### src/rtl/mult_div_if.sv
// Handshake and data bundle between the pipeline control/datapath and the
// multiply/divide unit.
interface mult_div_if #(
    parameter int unsigned WIDTH = 32
);
    logic             start;
    logic [1:0]       op;
    logic [WIDTH-1:0] In1;
    logic [WIDTH-1:0] In2;
    logic             mthi;
    logic             mtlo;
    logic [WIDTH-1:0] wdata;
    logic [WIDTH-1:0] hi;
    logic [WIDTH-1:0] lo;
    logic             busy;
    logic             done;
    logic             div_zero;

    modport master (
        output start, op, In1, In2, mthi, mtlo, wdata,
        input  hi, lo, busy, done, div_zero
    );

    modport slave (
        input  start, op, In1, In2, mthi, mtlo, wdata,
        output hi, lo, busy, done, div_zero
    );
endinterface

### src/rtl/mult_div.sv
// Iterative multiply/divide unit with architectural HI/LO registers.
// Operands are reduced to magnitudes at launch; one bit is processed per
// cycle (shift-add multiply or restoring divide), and a final cycle applies
// the sign correction and commits hi/lo.
module mult_div #(
    parameter int unsigned WIDTH = 32
) (
    input  logic       clock,
    input  logic       reset,
    mult_div_if.slave  bus
);
    localparam int unsigned CW = $clog2(WIDTH);

    typedef enum logic [1:0] {StIdle, StMul, StDiv, StFix} state_t;

    state_t             state_q;
    logic [CW-1:0]      count_q;
    logic               is_div_q;
    logic               neg_res_q;   // sign of product / quotient
    logic               neg_rem_q;   // sign of remainder (dividend sign)
    logic [WIDTH-1:0]   opnd_q;      // multiplicand (mul) or divisor (div)
    logic [WIDTH-1:0]   orig_in1_q;  // unnegated dividend for divide-by-zero
    logic [2*WIDTH-1:0] acc_q;       // {upper, lower} working register
    logic [WIDTH-1:0]   hi_q;
    logic [WIDTH-1:0]   lo_q;
    logic               busy_q;
    logic               done_q;
    logic               div_zero_q;

    logic               in_signed;
    logic               s1;
    logic               s2;
    logic [WIDTH-1:0]   mag1;
    logic [WIDTH-1:0]   mag2;
    logic [WIDTH:0]     mul_sum;
    logic [2*WIDTH-1:0] mul_next;
    logic [WIDTH:0]     div_shift;
    logic [WIDTH:0]     div_trial;
    logic [2*WIDTH-1:0] div_next;
    logic [2*WIDTH-1:0] prod_fixed;
    logic [WIDTH-1:0]   quo_fixed;
    logic [WIDTH-1:0]   rem_fixed;

    // Operand magnitudes and one iteration of each datapath.
    always_comb begin
        in_signed = ~bus.op[0];
        s1        = in_signed & bus.In1[WIDTH-1];
        s2        = in_signed & bus.In2[WIDTH-1];
        mag1      = s1 ? -bus.In1 : bus.In1;
        mag2      = s2 ? -bus.In2 : bus.In2;

        // Multiplier sits in the low half and is consumed LSB first.
        mul_sum   = {1'b0, acc_q[2*WIDTH-1:WIDTH]} +
                    {1'b0, (acc_q[0] ? opnd_q : {WIDTH{1'b0}})};
        mul_next  = {mul_sum, acc_q[WIDTH-1:1]};

        // Remainder in the high half, dividend/quotient shifting through the low half.
        div_shift = {acc_q[2*WIDTH-1:WIDTH], acc_q[WIDTH-1]};
        div_trial = div_shift - {1'b0, opnd_q};
        if (!div_trial[WIDTH]) begin
            div_next = {div_trial[WIDTH-1:0], acc_q[WIDTH-2:0], 1'b1};
        end else begin
            div_next = {div_shift[WIDTH-1:0], acc_q[WIDTH-2:0], 1'b0};
        end

        prod_fixed = neg_res_q ? -acc_q : acc_q;
        quo_fixed  = neg_res_q ? -acc_q[WIDTH-1:0] : acc_q[WIDTH-1:0];
        rem_fixed  = neg_rem_q ? -acc_q[2*WIDTH-1:WIDTH] : acc_q[2*WIDTH-1:WIDTH];
    end

    // Control FSM, iteration datapath and HI/LO architectural state.
    always_ff @(posedge clock) begin
        if (reset) begin
            state_q    <= StIdle;
            count_q    <= '0;
            is_div_q   <= 1'b0;
            neg_res_q  <= 1'b0;
            neg_rem_q  <= 1'b0;
            opnd_q     <= '0;
            orig_in1_q <= '0;
            acc_q      <= '0;
            hi_q       <= '0;
            lo_q       <= '0;
            busy_q     <= 1'b0;
            done_q     <= 1'b0;
            div_zero_q <= 1'b0;
        end else begin
            done_q     <= 1'b0;
            div_zero_q <= 1'b0;
            unique case (state_q)
                StIdle: begin
                    if (bus.start) begin
                        // start wins over a simultaneous mthi/mtlo
                        is_div_q   <= bus.op[1];
                        orig_in1_q <= bus.In1;
                        neg_res_q  <= s1 ^ s2;
                        neg_rem_q  <= s1;
                        count_q    <= '0;
                        busy_q     <= 1'b1;
                        if (bus.op[1]) begin
                            opnd_q  <= mag2;
                            acc_q   <= {{WIDTH{1'b0}}, mag1};
                            state_q <= StDiv;
                        end else begin
                            opnd_q  <= mag1;
                            acc_q   <= {{WIDTH{1'b0}}, mag2};
                            state_q <= StMul;
                        end
                    end else begin
                        if (bus.mthi) hi_q <= bus.wdata;
                        if (bus.mtlo) lo_q <= bus.wdata;
                    end
                end
                StMul, StDiv: begin
                    acc_q   <= (state_q == StMul) ? mul_next : div_next;
                    count_q <= count_q + 1'b1;
                    if (count_q == CW'(WIDTH - 1)) state_q <= StFix;
                end
                StFix: begin
                    if (!is_div_q) begin
                        {hi_q, lo_q} <= prod_fixed;
                    end else if (opnd_q == '0) begin
                        lo_q       <= '1;
                        hi_q       <= orig_in1_q;
                        div_zero_q <= 1'b1;
                    end else begin
                        // Overflow case (-2^(W-1) / -1) falls out of the negation naturally.
                        lo_q <= quo_fixed;
                        hi_q <= rem_fixed;
                    end
                    done_q  <= 1'b1;
                    busy_q  <= 1'b0;
                    state_q <= StIdle;
                end
                default: state_q <= StIdle;
            endcase
        end
    end

    assign bus.hi       = hi_q;
    assign bus.lo       = lo_q;
    assign bus.busy     = busy_q;
    assign bus.done     = done_q;
    assign bus.div_zero = div_zero_q;
endmodule

### src/flat_wrapper.sv
// flat-port wrapper written by rule: the top's interface ports become plain ports
module mult_div_flat 
#(
    parameter int unsigned WIDTH = 32
)
  (clock, reset, bus_start, bus_op, bus_In1, bus_In2, bus_mthi, bus_mtlo, bus_wdata, bus_hi, bus_lo, bus_busy, bus_done, bus_div_zero);
  mult_div_if #(.WIDTH(WIDTH)) bus_i ();
  input  logic clock;
  input  logic reset;
  input wire logic [$bits(bus_i.start)-1:0] bus_start;
  input wire logic [$bits(bus_i.op)-1:0] bus_op;
  input wire logic [$bits(bus_i.In1)-1:0] bus_In1;
  input wire logic [$bits(bus_i.In2)-1:0] bus_In2;
  input wire logic [$bits(bus_i.mthi)-1:0] bus_mthi;
  input wire logic [$bits(bus_i.mtlo)-1:0] bus_mtlo;
  input wire logic [$bits(bus_i.wdata)-1:0] bus_wdata;
  output wire logic [$bits(bus_i.hi)-1:0] bus_hi;
  output wire logic [$bits(bus_i.lo)-1:0] bus_lo;
  output wire logic [$bits(bus_i.busy)-1:0] bus_busy;
  output wire logic [$bits(bus_i.done)-1:0] bus_done;
  output wire logic [$bits(bus_i.div_zero)-1:0] bus_div_zero;
  assign bus_i.start = bus_start;
  assign bus_i.op = bus_op;
  assign bus_i.In1 = bus_In1;
  assign bus_i.In2 = bus_In2;
  assign bus_i.mthi = bus_mthi;
  assign bus_i.mtlo = bus_mtlo;
  assign bus_i.wdata = bus_wdata;
  assign bus_hi = bus_i.hi;
  assign bus_lo = bus_i.lo;
  assign bus_busy = bus_i.busy;
  assign bus_done = bus_i.done;
  assign bus_div_zero = bus_i.div_zero;
  mult_div #(.WIDTH(WIDTH)) u_core (.clock(clock), .reset(reset), .bus(bus_i));
endmodule
### config.mk
export PLATFORM = ihp-sg13g2
export DESIGN_NAME = mult_div_flat
export DESIGN_NICKNAME = d
export VERILOG_FILES = /design/src/rtl/mult_div_if.sv /design/src/rtl/mult_div.sv /design/src/flat_wrapper.sv
export SDC_FILE = /design/constraint.sdc
export NUM_CORES = 1
export LEC_CHECK = 0
export BUFFER_PORTS_ARGS = -buffer_cell sg13g2_buf_2
export CORE_UTILIZATION = 56
export DETAILED_ROUTE_END_ITERATION = 8
export PLACE_DENSITY = 0.79
export SETUP_SLACK_MARGIN = 0.5
export SLEW_MARGIN = 0
export SYNTH_ARGS = -nofsm -noshare
export SYNTH_HDL_FRONTEND = slang
export SYNTH_SLANG_ARGS = --single-unit
### constraint.sdc
create_clock -name clock -period 2.55 [get_ports clock]
set_clock_uncertainty 0.05 [all_clocks]
set_input_delay 0.51 -clock clock [delete_from_list [all_inputs] [get_ports clock]]
set_output_delay 0.51 -clock clock [all_outputs]
set_load 0.005 [all_outputs]
Yosys cells after proc, flatten, opt, wreduce, memory -nomap -nowiden
Cells that the tools add are included.
- bitwise operators: 6
- reduce and logical (&&, ||, !) cells: 12
- muxes and demuxes: 32
- add/sub/neg operators: 8
- eq/ne operators: 9
- operators with widths (operator ; number):
    $mux 32 ; 15
    $mux 64 ; 4
    $neg 32->32 ; 4
    $pmux 32 s2 ; 2
    $pmux 64 s2 ; 1
    $neg 64->64 ; 1
    $add 32x32->33 ; 1
    $sub 33x32->33 ; 1
    $logic_not 32->1 ; 1
    $pmux 5 s2 ; 1
    $ne 2x2->1 const B ; 4
    $reduce_and 2->1 ; 4
    $mux 2 ; 3
    $pmux 2 s3 ; 1
    $reduce_and 3->1 ; 2
    $add 5x1->5 const B ; 1
    $eq 5x5->1 const B ; 1
    $mux 5 ; 1
    $eq 2x2->1 const B ; 2
    $reduce_bool 2->1 ; 2
    $mux 1 ; 3
    $not 1->1 ; 3
    $reduce_or 3->1 ; 1
    $and 1x1->1 ; 2
    other kinds (6) ; 6
- output and inout bits: 67
- word-level logic and storage cells: 80
- input port bits: 103
- register bits after elaboration: 205

Logic depth before layout (Yosys ltp)
Gate-level depths: netlist of the first run.
- depth after elaboration: 6
- gate-level depth with buffers: 21
- mapped depth without buffers: 15

Worst setup path after synthesis of the first run
OpenSTA, ideal clock, no wires.
- path type: input-to-reg
- start point: input bus_In1[0]
- end point: register u_core.acc_q[31]
- setup slack: -0.096 ns
- library setup time: 0.139 ns
- path buffers: 3
- required time: 2.361 ns
- arrival: 2.457 ns
- stages on the path: 16
- cells stage by stage: buf_2 > or4_1 > buf_1 > nor4_2 > nand4_1 > buf_2 > nor4_2 > nand3b_1 > nor4_2 > nor2b_1 > nand2b_1 > nor3_1 > nor2b_1 > o21ai_1 > mux2_1 > a221oi_1
- word-level cells in the longest chain between the ends: 5
- RTL lines (item ; line ; text):
    start: declaration ; flat_wrapper.sv:12 ; input wire logic [$bits(bus_i.In1)-1:0] bus_In1;
    $neg 32->32 ; mult_div.sv:49 ; mag1 = s1 ? -bus.In1 : bus.In1;
    $mux 32 ; mult_div.sv:49 ;
    $mux 32 ; mult_div.sv:100 ; if (bus.op[1]) begin
    $mux 64 ; mult_div.sv:92 ; if (bus.start) begin
    $pmux 64 s2 ; mult_div.sv:90 ; unique case (state_q)
    end signal: assignment ; mult_div.sv:102 ; acc_q <= {{WIDTH{1'b0}}, mag1};
    end signal: assignment ; mult_div.sv:106 ; acc_q <= {{WIDTH{1'b0}}, mag2};
    end signal: assignment ; mult_div.sv:115 ; acc_q <= (state_q == StMul) ? mul_next : div_next;
    end: declaration ; mult_div.sv:23 ; logic [2*WIDTH-1:0] acc_q;
No other way between the ends. The select of a mux whose other input is x is not followed.
A chain may end at the register's enable or synchronous reset.

Final worst setup path of the first run
- start point: register u_core.opnd_q[1]
- end point: register u_core.acc_q[37]
- word-level cells in the longest chain between the ends: 4
- elaborated cells on any way between the ends: 6
- classes of those cells: add/sub (2); mux (4)
- RTL lines (item ; line ; text):
    start: declaration ; mult_div.sv:21 ; logic [WIDTH-1:0] opnd_q;
    start signal: assignment ; mult_div.sv:101 ; opnd_q <= mag2;
    start signal: assignment ; mult_div.sv:105 ; opnd_q <= mag1;
    $sub 33x32->33 / $mux 32 (equally long branches) ; mult_div.sv:59, mult_div.sv:54 ;
    $mux 64 / $add 32x32->33 (equally long branches) ; mult_div.sv:60, mult_div.sv:53 ;
    $mux 64 (*) ; mult_div.sv:115 ;
    $pmux 64 s2 (*) ; mult_div.sv:90 ;
Mark *: on every way between the ends. The rest lies on a longest branch, timed or not.

==> results of run 1 <==
## final timing paths
check	from	to	cells after the start
worst min register to register	u_core.orig_in1_q[15]	u_core.orig_in1_q[15]	2
worst max register to register	u_core.opnd_q[1]	u_core.acc_q[37]	30
worst min-delay path	u_core.orig_in1_q[15]	u_core.orig_in1_q[15]	2
worst max-delay path	u_core.opnd_q[1]	u_core.acc_q[37]	30
## cell families after synthesis
kind of cell    after synthesis
compound gates              769
mux                          67
xor+xnor                    230
other cells                   1
buf+inv                     422
simple gates                999
flops                       205
## power by group
part / switching [mW] / internal (mW) / total, mW
clock network: 1.05 / 1.76 / 2.81
logic: 1.81 / 1.29 / 3.10
registers: 0.177 / 4.67 / 4.85
total: 3.04 / 7.72 / 10.8
## cells in the final DEF (no fill, tap or decap), types with 17 or more instances in the layout
cell and n:
a21o_1 27, a21oi_1 211, a21oi_2 62, a221oi_1 74
a22oi_1 67, and2_1 52, and3_1 28, buf_1 567
buf_16 34, buf_2 239, buf_8 42, dfrbpq_1 196
inv_1 88, mux2_1 66, nand2_1 273, nand2_2 35
nand2b_1 91, nand3_1 38, nand3b_1 17, nor2_1 210
nor2_2 32, nor2b_1 38, nor3_1 44, nor3_2 18
nor4_2 17, o21ai_1 324, or2_1 43, tiehi 205
xnor2_1 159, xor2_1 71
## cells in the mapped netlist (2+ instances only)
master,count,area (µm²)
o21ai_1,324,2939
nand2_1,301,2185
buf_1,267,1938
a21oi_1,257,2332
nor2_1,239,1735
dfrbpq_1,205,10040
xnor2_1,159,2308
nand2b_1,92,834.6
inv_1,89,484.4
a221oi_1,74,1074
xor2_1,71,1031
a22oi_1,67,726.9
mux2_1,66,1198
nor3_1,59,535.2
and2_1,53,480.8
nor2b_1,46,417.3
or2_1,43,390.1
nand3_1,38,344.7
buf_2,31,281.2
a21o_1,28,355.6
and3_1,28,355.6
nor4_1,26,283.0
buf_4,18,261.3
nand3b_1,17,215.9
a21oi_2,16,232.2
nand4_1,15,163.3
or4_1,9,130.6
or3_1,8,101.6
buf_8,7,165.1
nand2_2,7,76.20
nor4_2,7,152.4
buf_16,6,272.2
inv_2,4,29.03
a21o_2,3,43.55
nor2_2,3,32.66
nor3_2,3,48.99
nand2b_2,2,29.03
## state kept, by name (all words and copies together), names as in the netlist
| register | flops |
|---|---|
| u_core.acc_q | 64 |
| u_core.bus.hi | 32 |
| u_core.bus.lo | 32 |
| u_core.opnd_q | 32 |
| u_core.orig_in1_q | 32 |
| u_core.count_q | 5 |
| u_core.state_q | 2 |
| u_core.bus.busy | 1 |
| u_core.bus.div_zero | 1 |
| u_core.bus.done | 1 |
| u_core.is_div_q | 1 |
| u_core.neg_rem_q | 1 |
| u_core.neg_res_q | 1 |
## final cells by class
type	instances	area, µm²
fill	2868	18170
timing repair buffer	858	7550
clock buffer	34	1412
multi-input combinational	2065	21540
tie	205	1488
inverter	93	515.3
sequential	205	10060
## worst max-delay path, delay by kind of cell, from the launching register on
family                    cells  cell delay [ps]
buffers and inverters        20             1600
AOI/OAI and AO/OA             5              620
and+or+nand+nor               4              440
DFF                           1              180
xor gates and xnor gates      1              150
## metrics by stage
stage | hold slack, ps | util, % | instance area (µm²)
detailed placement | 243.0 | 63.23 | 38400
floorplan | 225.5 | - | 36000
CTS | 250.3 | 67.99 | 41290
finish | 255.0 | 70.09 | 42570
global placement | 233.9 | 63.23 | 38400
global route | 265.5 | 70.09 | 42570
## routing by layer
metal	GRT usage, %	wire, µm	part of all wire (%)
Metal5	0.1418	716	0.68
Metal4	1.716	14380	14
Metal3	24.79	44350	42
Metal2	39.40	45970	44
## what timing repair did
action,4_1_cts,5_1_grt
endpoints found under the setup margin,124,128
setup buffers,111,77
cloned,0,0
pin swaps,124,103
gates resized for setup,122,120
==> qor.yml, run 1 <==
worst_setup_path:
  endpoint_kind: "register"
  worstSetupStartpointType: "register"
  path_max_fanout: 3
  crit_arrival_ps: 3300
  worstPathRequired_ps: 2690
  cp_common_cell: "buf_1"
  slowest_stage: "o21ai_1"
  r2r_slack_ps: -620
  critical_path_class: "register to register"
  slowest_delay_ps: 240
place:
  port-buffer-count: 169
  gp_congestion: 0.5773
  place_ws_ps: -297.0
  dp_hpwl_mm: 80.05
  place_inst: 3238
synth:
  synth.area.mux_share_pct: 3.601
  synth.distinct_cells: 42
  ys_warn_count: 1
  netlist_instances: 2693
  syn_area_per_cell_um2: 12.74
  ys_seq_area_share_pct: 29.27
  synth_compound_area_share_pct: 22.45
  ys.flop_type: "dfrbpq_1"
  synth_comb_area_leader: "simple AND/OR/NAND/NOR gates"
  synth-xor-area-share_pct: 9.731
  synthSimpleGateAreaFrac_pct: 24.92
  syn-cell-area_um2: 34310
  synth-seq-cells: 205
die:
  pin_count: 170
  coreArea_um2: 60740
  rows: 65
  initial_core_util_pct: 56.49
  die_h_um: 282.5
  dieArea_um2: 79820
  taps: 0
  die_w_um: 282.5
detailed_routing:
  wl_mm: 105.4
  routedWlPerCell_um: 30.47
  vias: 23120
  drc: 0
  ant_nets: 0
  drtIter0Drc: 2690
  vias_per_cell: 6.681
  dr.pass1.iters: 5
timing:
  max_freq_ghz: 0.3158
  drv_fanout: 0
  fin_tns_setup_ps: -18450
  worstMarginPinSlew_ps: 552.0
  finalSetupViolCount: 60
  finalMaxSlewViolations: 0
  rsz0062_at_grt: "true"
  max-slew-margin-rel_pct: 77.99
  setup_slack_ps: -616.1
  finalCriticalPeriod_ps: 3166
  finalHoldViolCount: 0
  period_share_pct: 124.2
grt:
  gr-usage-all-layers_pct: 16.10
  grt_max_degree: 9
  grt_pass1_wl_mm: 151.0
  grt_antenna_before_repair: 0
  grt_pass1_vias: 20870
  grt.overflow.total: 0
power:
  ir_worst_vdd_mv: 13.38
  fin_total_pwr_mw: 10.76
  leakage_nw: 1421
  powerDensity_nw_per_um2: 252.9
clock_tree:
  clk_transition_reported_paths_ps: 30
  cts_buffers: 31
  htreeDepth: 2
  cts_max_path_buffers: 3
  clk_latency_ps: 320
  clockRootBuffer: "buf_8"
  cts_tree: "done"
  cts_sinks: 205
  cts-hold-fix-buffers: 0
status:
  status: "complete, but fails checks"
  violations: "setup timing"
job:
  cap_violations: 0
worst_hold_path:
  holdCritPathClass: "register to register"
finish:
  layout.nets: 3562
  drive_gt1_share_pct: 15.06
  layout.cells.non_filler: 3460
  syn2layout_area_growth_pct: 24.06
  num_antenna_cells: 0
(Power assumes the default switching activity.)
==> inputs of run 2 (changes only) <==
--- a/config.mk
+++ b/config.mk
@@ -10,6 +10,7 @@
 export DETAILED_ROUTE_END_ITERATION = 8
 export PLACE_DENSITY = 0.79
 export SETUP_SLACK_MARGIN = 0.5
+export SKIP_LAST_GASP = 1
 export SLEW_MARGIN = 0
 export SYNTH_ARGS = -nofsm -noshare
 export SYNTH_HDL_FRONTEND = slang
==> run 2 against run 1 <==
Effect of this change: the run still ends with setup timing unresolved; sequential share of layout area is 0.22 points higher; largest cell class unchanged; final cell count down 0.66%; wire length fell by 1.9%; power down 0.56%; critical endpoint is now u_core.acc_q[34]; highest routed layer unchanged; critical path depth increased by 5; sequential power barely moved.
==> qor.yml, run 2 (synthesis gave the netlist of run 1 again) <==
die:
  coreArea_um2: 60740
  pin_count: 170
  initial_core_util_pct: 56.49
  rows: 65
  dieArea_um2: 79820
  taps: 0
  die_h_um: 282.5
  die_w_um: 282.5
detailed_routing:
  ant_nets: 0
  drc: 0
  drtIter0Drc: 2600
  routedWlPerCell_um: 30.09
  wl_mm: 103.4
  dr.pass1.iters: 5
  vias: 22860
  vias_per_cell: 6.650
power:
  fin_total_pwr_mw: 10.70
  leakage_nw: 1437
  powerDensity_nw_per_um2: 253.8
  ir_worst_vdd_mv: 5.695
grt:
  grt_pass1_vias: 20810
  gr-usage-all-layers_pct: 16.11
  grt.overflow.total: 0
  grt_max_degree: 9
  grt_pass1_wl_mm: 151.1
  grt_antenna_before_repair: 0
finish:
  final_cell_mix: "buf_1 (550), o21ai_1 (324), nand2_1 (282)"
  syn2layout_area_growth_pct: 22.91
  n_fill_cell: 2909
  num_antenna_cells: 0
  largest_register_ffs: 64
  top_register: "u_core.acc_q"
  layout.nets: 3539
  drive_gt1_share_pct: 14.08
  final_common_cell: "buf_1"
timing:
  finalSetupViolCount: 56
  period_share_pct: 120.5
  finalCriticalPeriod_ps: 3072
  drv_fanout: 0
  finalHoldViolCount: 0
  finalMaxSlewViolations: 0
  worstMarginPinSlew_ps: 540.5
  rsz0062_at_grt: "true"
  max_freq_ghz: 0.3256
  max-slew-margin-rel_pct: 78.45
  setup_slack_ps: -521.7
clock_tree:
  cts_max_path_buffers: 3
  cts_tree: "done"
  clk_latency_ps: 320
  htreeDepth: 2
  cts_buffers: 31
  clk_transition_reported_paths_ps: 30
  clockRootBuffer: "buf_8"
  cts-hold-fix-buffers: 0
  cts_sinks: 205
worst_setup_path:
  worstPathRequired_ps: 2680
  cp.buffers_inverters: 27
  crit_arrival_ps: 3200
  worstSetupStartpointType: "register"
  cp_common_cell: "buf_1"
  path_delay_family: "buffers and inverters"
  critical_path_class: "register to register"
  path_max_fanout: 2
  endpoint_kind: "register"
  slowest_stage: "dfrbpq_2"
  slowest_delay_ps: 180
job:
  cap_violations: 0
place:
  place_ws_ps: -297.0
  port-buffer-count: 169
  gp_congestion: 0.5773
  dp_hpwl_mm: 80.05
status:
  violations: "setup timing"
  status: "complete, but fails checks"
worst_hold_path:
  holdCritPathClass: "register to register"
run 2: cell types whose count changed in the layout (fill, tap and decap cells not counted), sizes merged:
cell,change
buf,-23
run 2: worst register-to-register path: cells and delay by family, from the launching register on:
family	cells	stage delay, ps
xor+xnor	2	230
compound gates	3	340
flops	1	180
simple gates	3	170
buf+inv	27	1970
run 2: stage by stage:
step	std cells	TNS [ps]	util (%)	hold WS [ps]	instance area, µm²
CTS	3383	-3729	67.83	250.3	41200
detailed placement	3238	-9207	63.23	243.0	38400
global placement	3238	-3591	63.23	233.9	38400
floorplan	2897	-314.8	-	225.5	36000
finish	3437	-16810	69.43	255.1	42170
global route	3437	-24660	69.43	265.5	42170
run 2: path summary, 6_finish.rpt:
| check | startpoint | cells past startpoint | slack, ps | endpoint |
|---|---|---|---|---|
| min | u_core.orig_in1_q[15] | 2 | 260 | u_core.orig_in1_q[15] |
| max | u_core.opnd_q[1] | 35 | -520 | u_core.acc_q[34] |
| min reg2reg | u_core.orig_in1_q[15] | 2 | 260 | u_core.orig_in1_q[15] |
| max reg2reg | u_core.opnd_q[1] | 35 | -520 | u_core.acc_q[34] |
run 2: layout make-up:
cell class | instances | area, µm² | share of cell area (%)
multi-input cells | 2065 | 21390 | 50.73
flip-flops and latches | 205 | 10060 | 23.85
repair buffers | 835 | 7305 | 17.32
tie cells | 205 | 1488 | 3.528
clock buffers | 34 | 1412 | 3.347
inverters | 93 | 515.3 | 1.222
run 2: report_power, final:
part | internal, mW | switching, mW | total [mW]
clock | 1.76 | 1.05 | 2.81
sequential | 4.67 | 0.174 | 4.85
combinational | 1.27 | 1.78 | 3.05
run 2: metal layers:
layer / wire, µm / part of all wire (%) / vias to the layer above / GRT usage (%)
Metal4: 12730 / 12 / 50 / 1.582
Metal5: 393 / 0.38 / - / 0.07733
Metal3: 44240 / 43 / 1753 / 24.82
Metal1: - / - / 10550 / -
Metal2: 46070 / 45 / 10500 / 39.60
run 2: what timing repair did:
action	4_1_cts	5_1_grt
pin swaps	120	97
gates cloned	0	0
setup endpoints to repair	124	128
gates resized for setup	102	97
setup buffers	111	54
==> inputs of run 3 (changes only) <==
--- a/config.mk
+++ b/config.mk
@@ -5,10 +5,12 @@
 export SDC_FILE = /design/constraint.sdc
 export NUM_CORES = 1
 export LEC_CHECK = 0
+export ABC_AREA = 1
 export BUFFER_PORTS_ARGS = -buffer_cell sg13g2_buf_2
 export CORE_UTILIZATION = 56
 export DETAILED_ROUTE_END_ITERATION = 8
-export PLACE_DENSITY = 0.79
+export MAX_ROUTING_LAYER = Metal4
+export PLACE_DENSITY = 0.8
 export SETUP_SLACK_MARGIN = 0.5
 export SKIP_LAST_GASP = 1
 export SLEW_MARGIN = 0
==> run 3 against run 2 <==
Effect of this change: critical path depth increased by 12; power grew 85%; clock power about the same; worst hold slack lost 13 ps; worst setup slack got worse by 990 ps; via count grew 6.8%; largest cell class unchanged; sequential share of layout area fell by 0.16 points; synthesized cell count decreased by 4.7%; largest power group is now combinational logic; utilization is 9.3 points higher; wire length up 6.6%; non-clock buffer count rose by 344; first-iteration DRC count up 20%; the run still ends with setup timing unresolved.
==> qor.yml, run 3 <==
grt:
  grt_antenna_before_repair: 0
  grt_pass1_vias: 20380
  gr-usage-all-layers_pct: 23.78
  grt_pass1_wl_mm: 146.2
  grt_max_degree: 9
  grt.overflow.total: 0
timing:
  finalCriticalPeriod_ps: 4062
  drv_fanout: 0
  period_share_pct: 159.3
  max_freq_ghz: 0.2462
  rsz0062_at_grt: "true"
  finalSetupViolCount: 107
  whs_ps: 242.6
  max-slew-margin-rel_pct: 82.08
  fin_tns_setup_ps: -98670
  setup_slack_ps: -1512
  worstMarginPinSlew_ps: 449.4
  finalHoldViolCount: 0
  finalMaxSlewViolations: 0
die:
  rows: 61
  die_h_um: 269.1
  initial_core_util_pct: 56.95
  pin_count: 170
  taps: 0
  die_w_um: 269.1
  dieArea_um2: 72430
  coreArea_um2: 53900
clock_tree:
  cts_sinks: 205
  clockRootBuffer: "buf_8"
  clk_latency_ps: 320
  cts_max_path_buffers: 3
  htreeDepth: 2
  cts_tree: "done"
  cts_buffers: 31
  clk_transition_reported_paths_ps: 30
worst_setup_path:
  cp.buffers_inverters: 35
  slowest_delay_ps: 200
  endpoint_kind: "register"
  critical_path_class: "register to register"
  slowest_stage: "dfrbpq_2"
  worstSetupStartpointType: "register"
  cp_common_cell: "buf_1"
  worstPathRequired_ps: 2680
  crit_arrival_ps: 4190
  r2r_end: "u_core.acc_q[38]"
  r2r_slack_ps: -1510
  path_max_fanout: 3
  r2r_cells: 47
  path_delay_family: "buffers and inverters"
  r2r_start: "u_core.opnd_q[1]"
synth:
  synth-xor-area-share_pct: 5.249
  ys_seq_area_share_pct: 32.72
  netlist.area_leader.share_pct: 32.72
  synth_comb_area_leader: "compound AO/OA/AOI/OAI gates"
  ys.flop_type: "dfrbpq_1"
  synth_area_leaders: "dfrbpq_1 (33%), a21oi_1 (10%), o21ai_1 (9.8%), nand2_1 (5.9%), buf_1 (5.4%)"
  synth_compound_area_share_pct: 26.56
  netlist_instances: 2566
  yosysTopAreaCell: "dfrbpq_1"
  ys_warn_count: 1
  syn_area_per_cell_um2: 11.96
  synth-seq-cells: 205
  yosysMostFrequentCell: "a21oi_1"
  syn-cell-area_um2: 30700
  synthSimpleGateAreaFrac_pct: 24.89
  synth_common_cells: "a21oi_1 (342), o21ai_1 (332), nand2_1 (249)"
  synth.area.mux_share_pct: 0
  synth.distinct_cells: 33
detailed_routing:
  drtIter0Drc: 3122
  metal4_wirelength_mm: 19.22
  wl_metal3_mm: 44.07
  vias_per_cell: 6.532
  metal2_length_mm: 46.97
  wl_mm: 110.3
  drc: 0
  ant_nets: 0
  routedWlPerCell_um: 29.49
  dr.pass1.iters: 6
  vias: 24420
finish:
  syn2layout_area_growth_pct: 38.20
  final_cell_mix: "buf_1 (924), o21ai_1 (332), a21oi_1 (269)"
  top_register: "u_core.acc_q"
  largest_register_ffs: 64
  design_area_um2: 42420
  drive_gt1_share_pct: 14.53
  post-route-util_pct: 78.71
  num_antenna_cells: 0
  layout.cells.non_filler: 3738
  final_common_cell: "buf_1"
  layout.nets: 3840
status:
  violations: "setup timing"
  status: "complete, but fails checks"
worst_hold_path:
  holdCritPathClass: "register to register"
  worstHoldPathCells: 2
  min_to: "u_core.count_q[4]"
  hp-start: "u_core.count_q[4]"
job:
  cap_violations: 0
power:
  ir_worst_vdd_mv: 20.93
  powerDensity_nw_per_um2: 465.8
  leakage_nw: 1031
place:
  placed_area_um2: 36990
  port-buffer-count: 169
  gp_congestion: 0.7285
  place_inst: 3314
  dp_hpwl_mm: 77.44
-- run 3: kinds of logic (layout without fill, tap and decap cells) --
family	count (synthesis)	count (layout)
compound gates	833	833
xor+xnor	111	111
buf+inv	497	1465
flops	205	205
other cells	1	205
simple gates	919	919
-- run 3: metal layers --
layer   track usage, %  share of wire [%]
Metal5               -                  0
Metal4           3.645                 17
Metal3           25.70                 40
Metal2           41.48                 43
-- run 3: cell type report --
class / instances / area [µm²]
flip-flops and latches: 205 / 10050
inverters: 252 / 1506
fillers: 2252 / 11480
clock buffers: 34 / 1412
tie cells: 205 / 1488
repair buffers: 1179 / 9676
multi-input cells: 1863 / 18290
-- run 3: how the worst max path moves through the flow --
stage | start | to | slack, ps | depth (start not counted)
final | u_core.opnd_q[1] | u_core.acc_q[38] | -1510 | 47
after global routing | u_core.acc_q[0] | u_core.bus.hi[3] | -1630 | 43
after CTS | u_core.acc_q[0] | u_core.bus.hi[26] | -930 | 42
after detailed placement | bus_In2[1] | u_core.acc_q[31] | -1060 | 39
after global placement | bus_In2[1] | u_core.acc_q[31] | -890 | 39
after floorplan | u_core.acc_q[0] | u_core.bus.hi[30] | -810 | 42
-- run 3: tightest hold or removal path, delay by kind of cell, from the launching register on --
family           cells  cell delay, ps
flip-flops           1             170
AO/OA/AOI/OAI        1              40
AND/OR/NAND/NOR      1              40
-- run 3: what timing repair did --
action                     in CTS  in global routing
hold buffers                    0                  0
setup endpoints to repair     117                128
pin swaps                      13                114
gates resized for setup        21                206
setup buffers                 110                280
-- run 3: power breakdown --
part / internal (mW) / switching (mW)
Sequential: 5.48 / 0.615
Combinational: 4.33 / 6.51
Clock: 1.76 / 1.06
Total: 11.6 / 8.19
-- run 3: through the flow --
step	setup slack (ps)	power [mW]
4_1_cts	-934.1	17.80
5_1_grt	-1634	20.55
3_5_place_dp	-1062	14.30
3_3_place_gp	-893.9	13.99
6_report	-1512	19.76
2_1_floorplan	-813.3	11.44
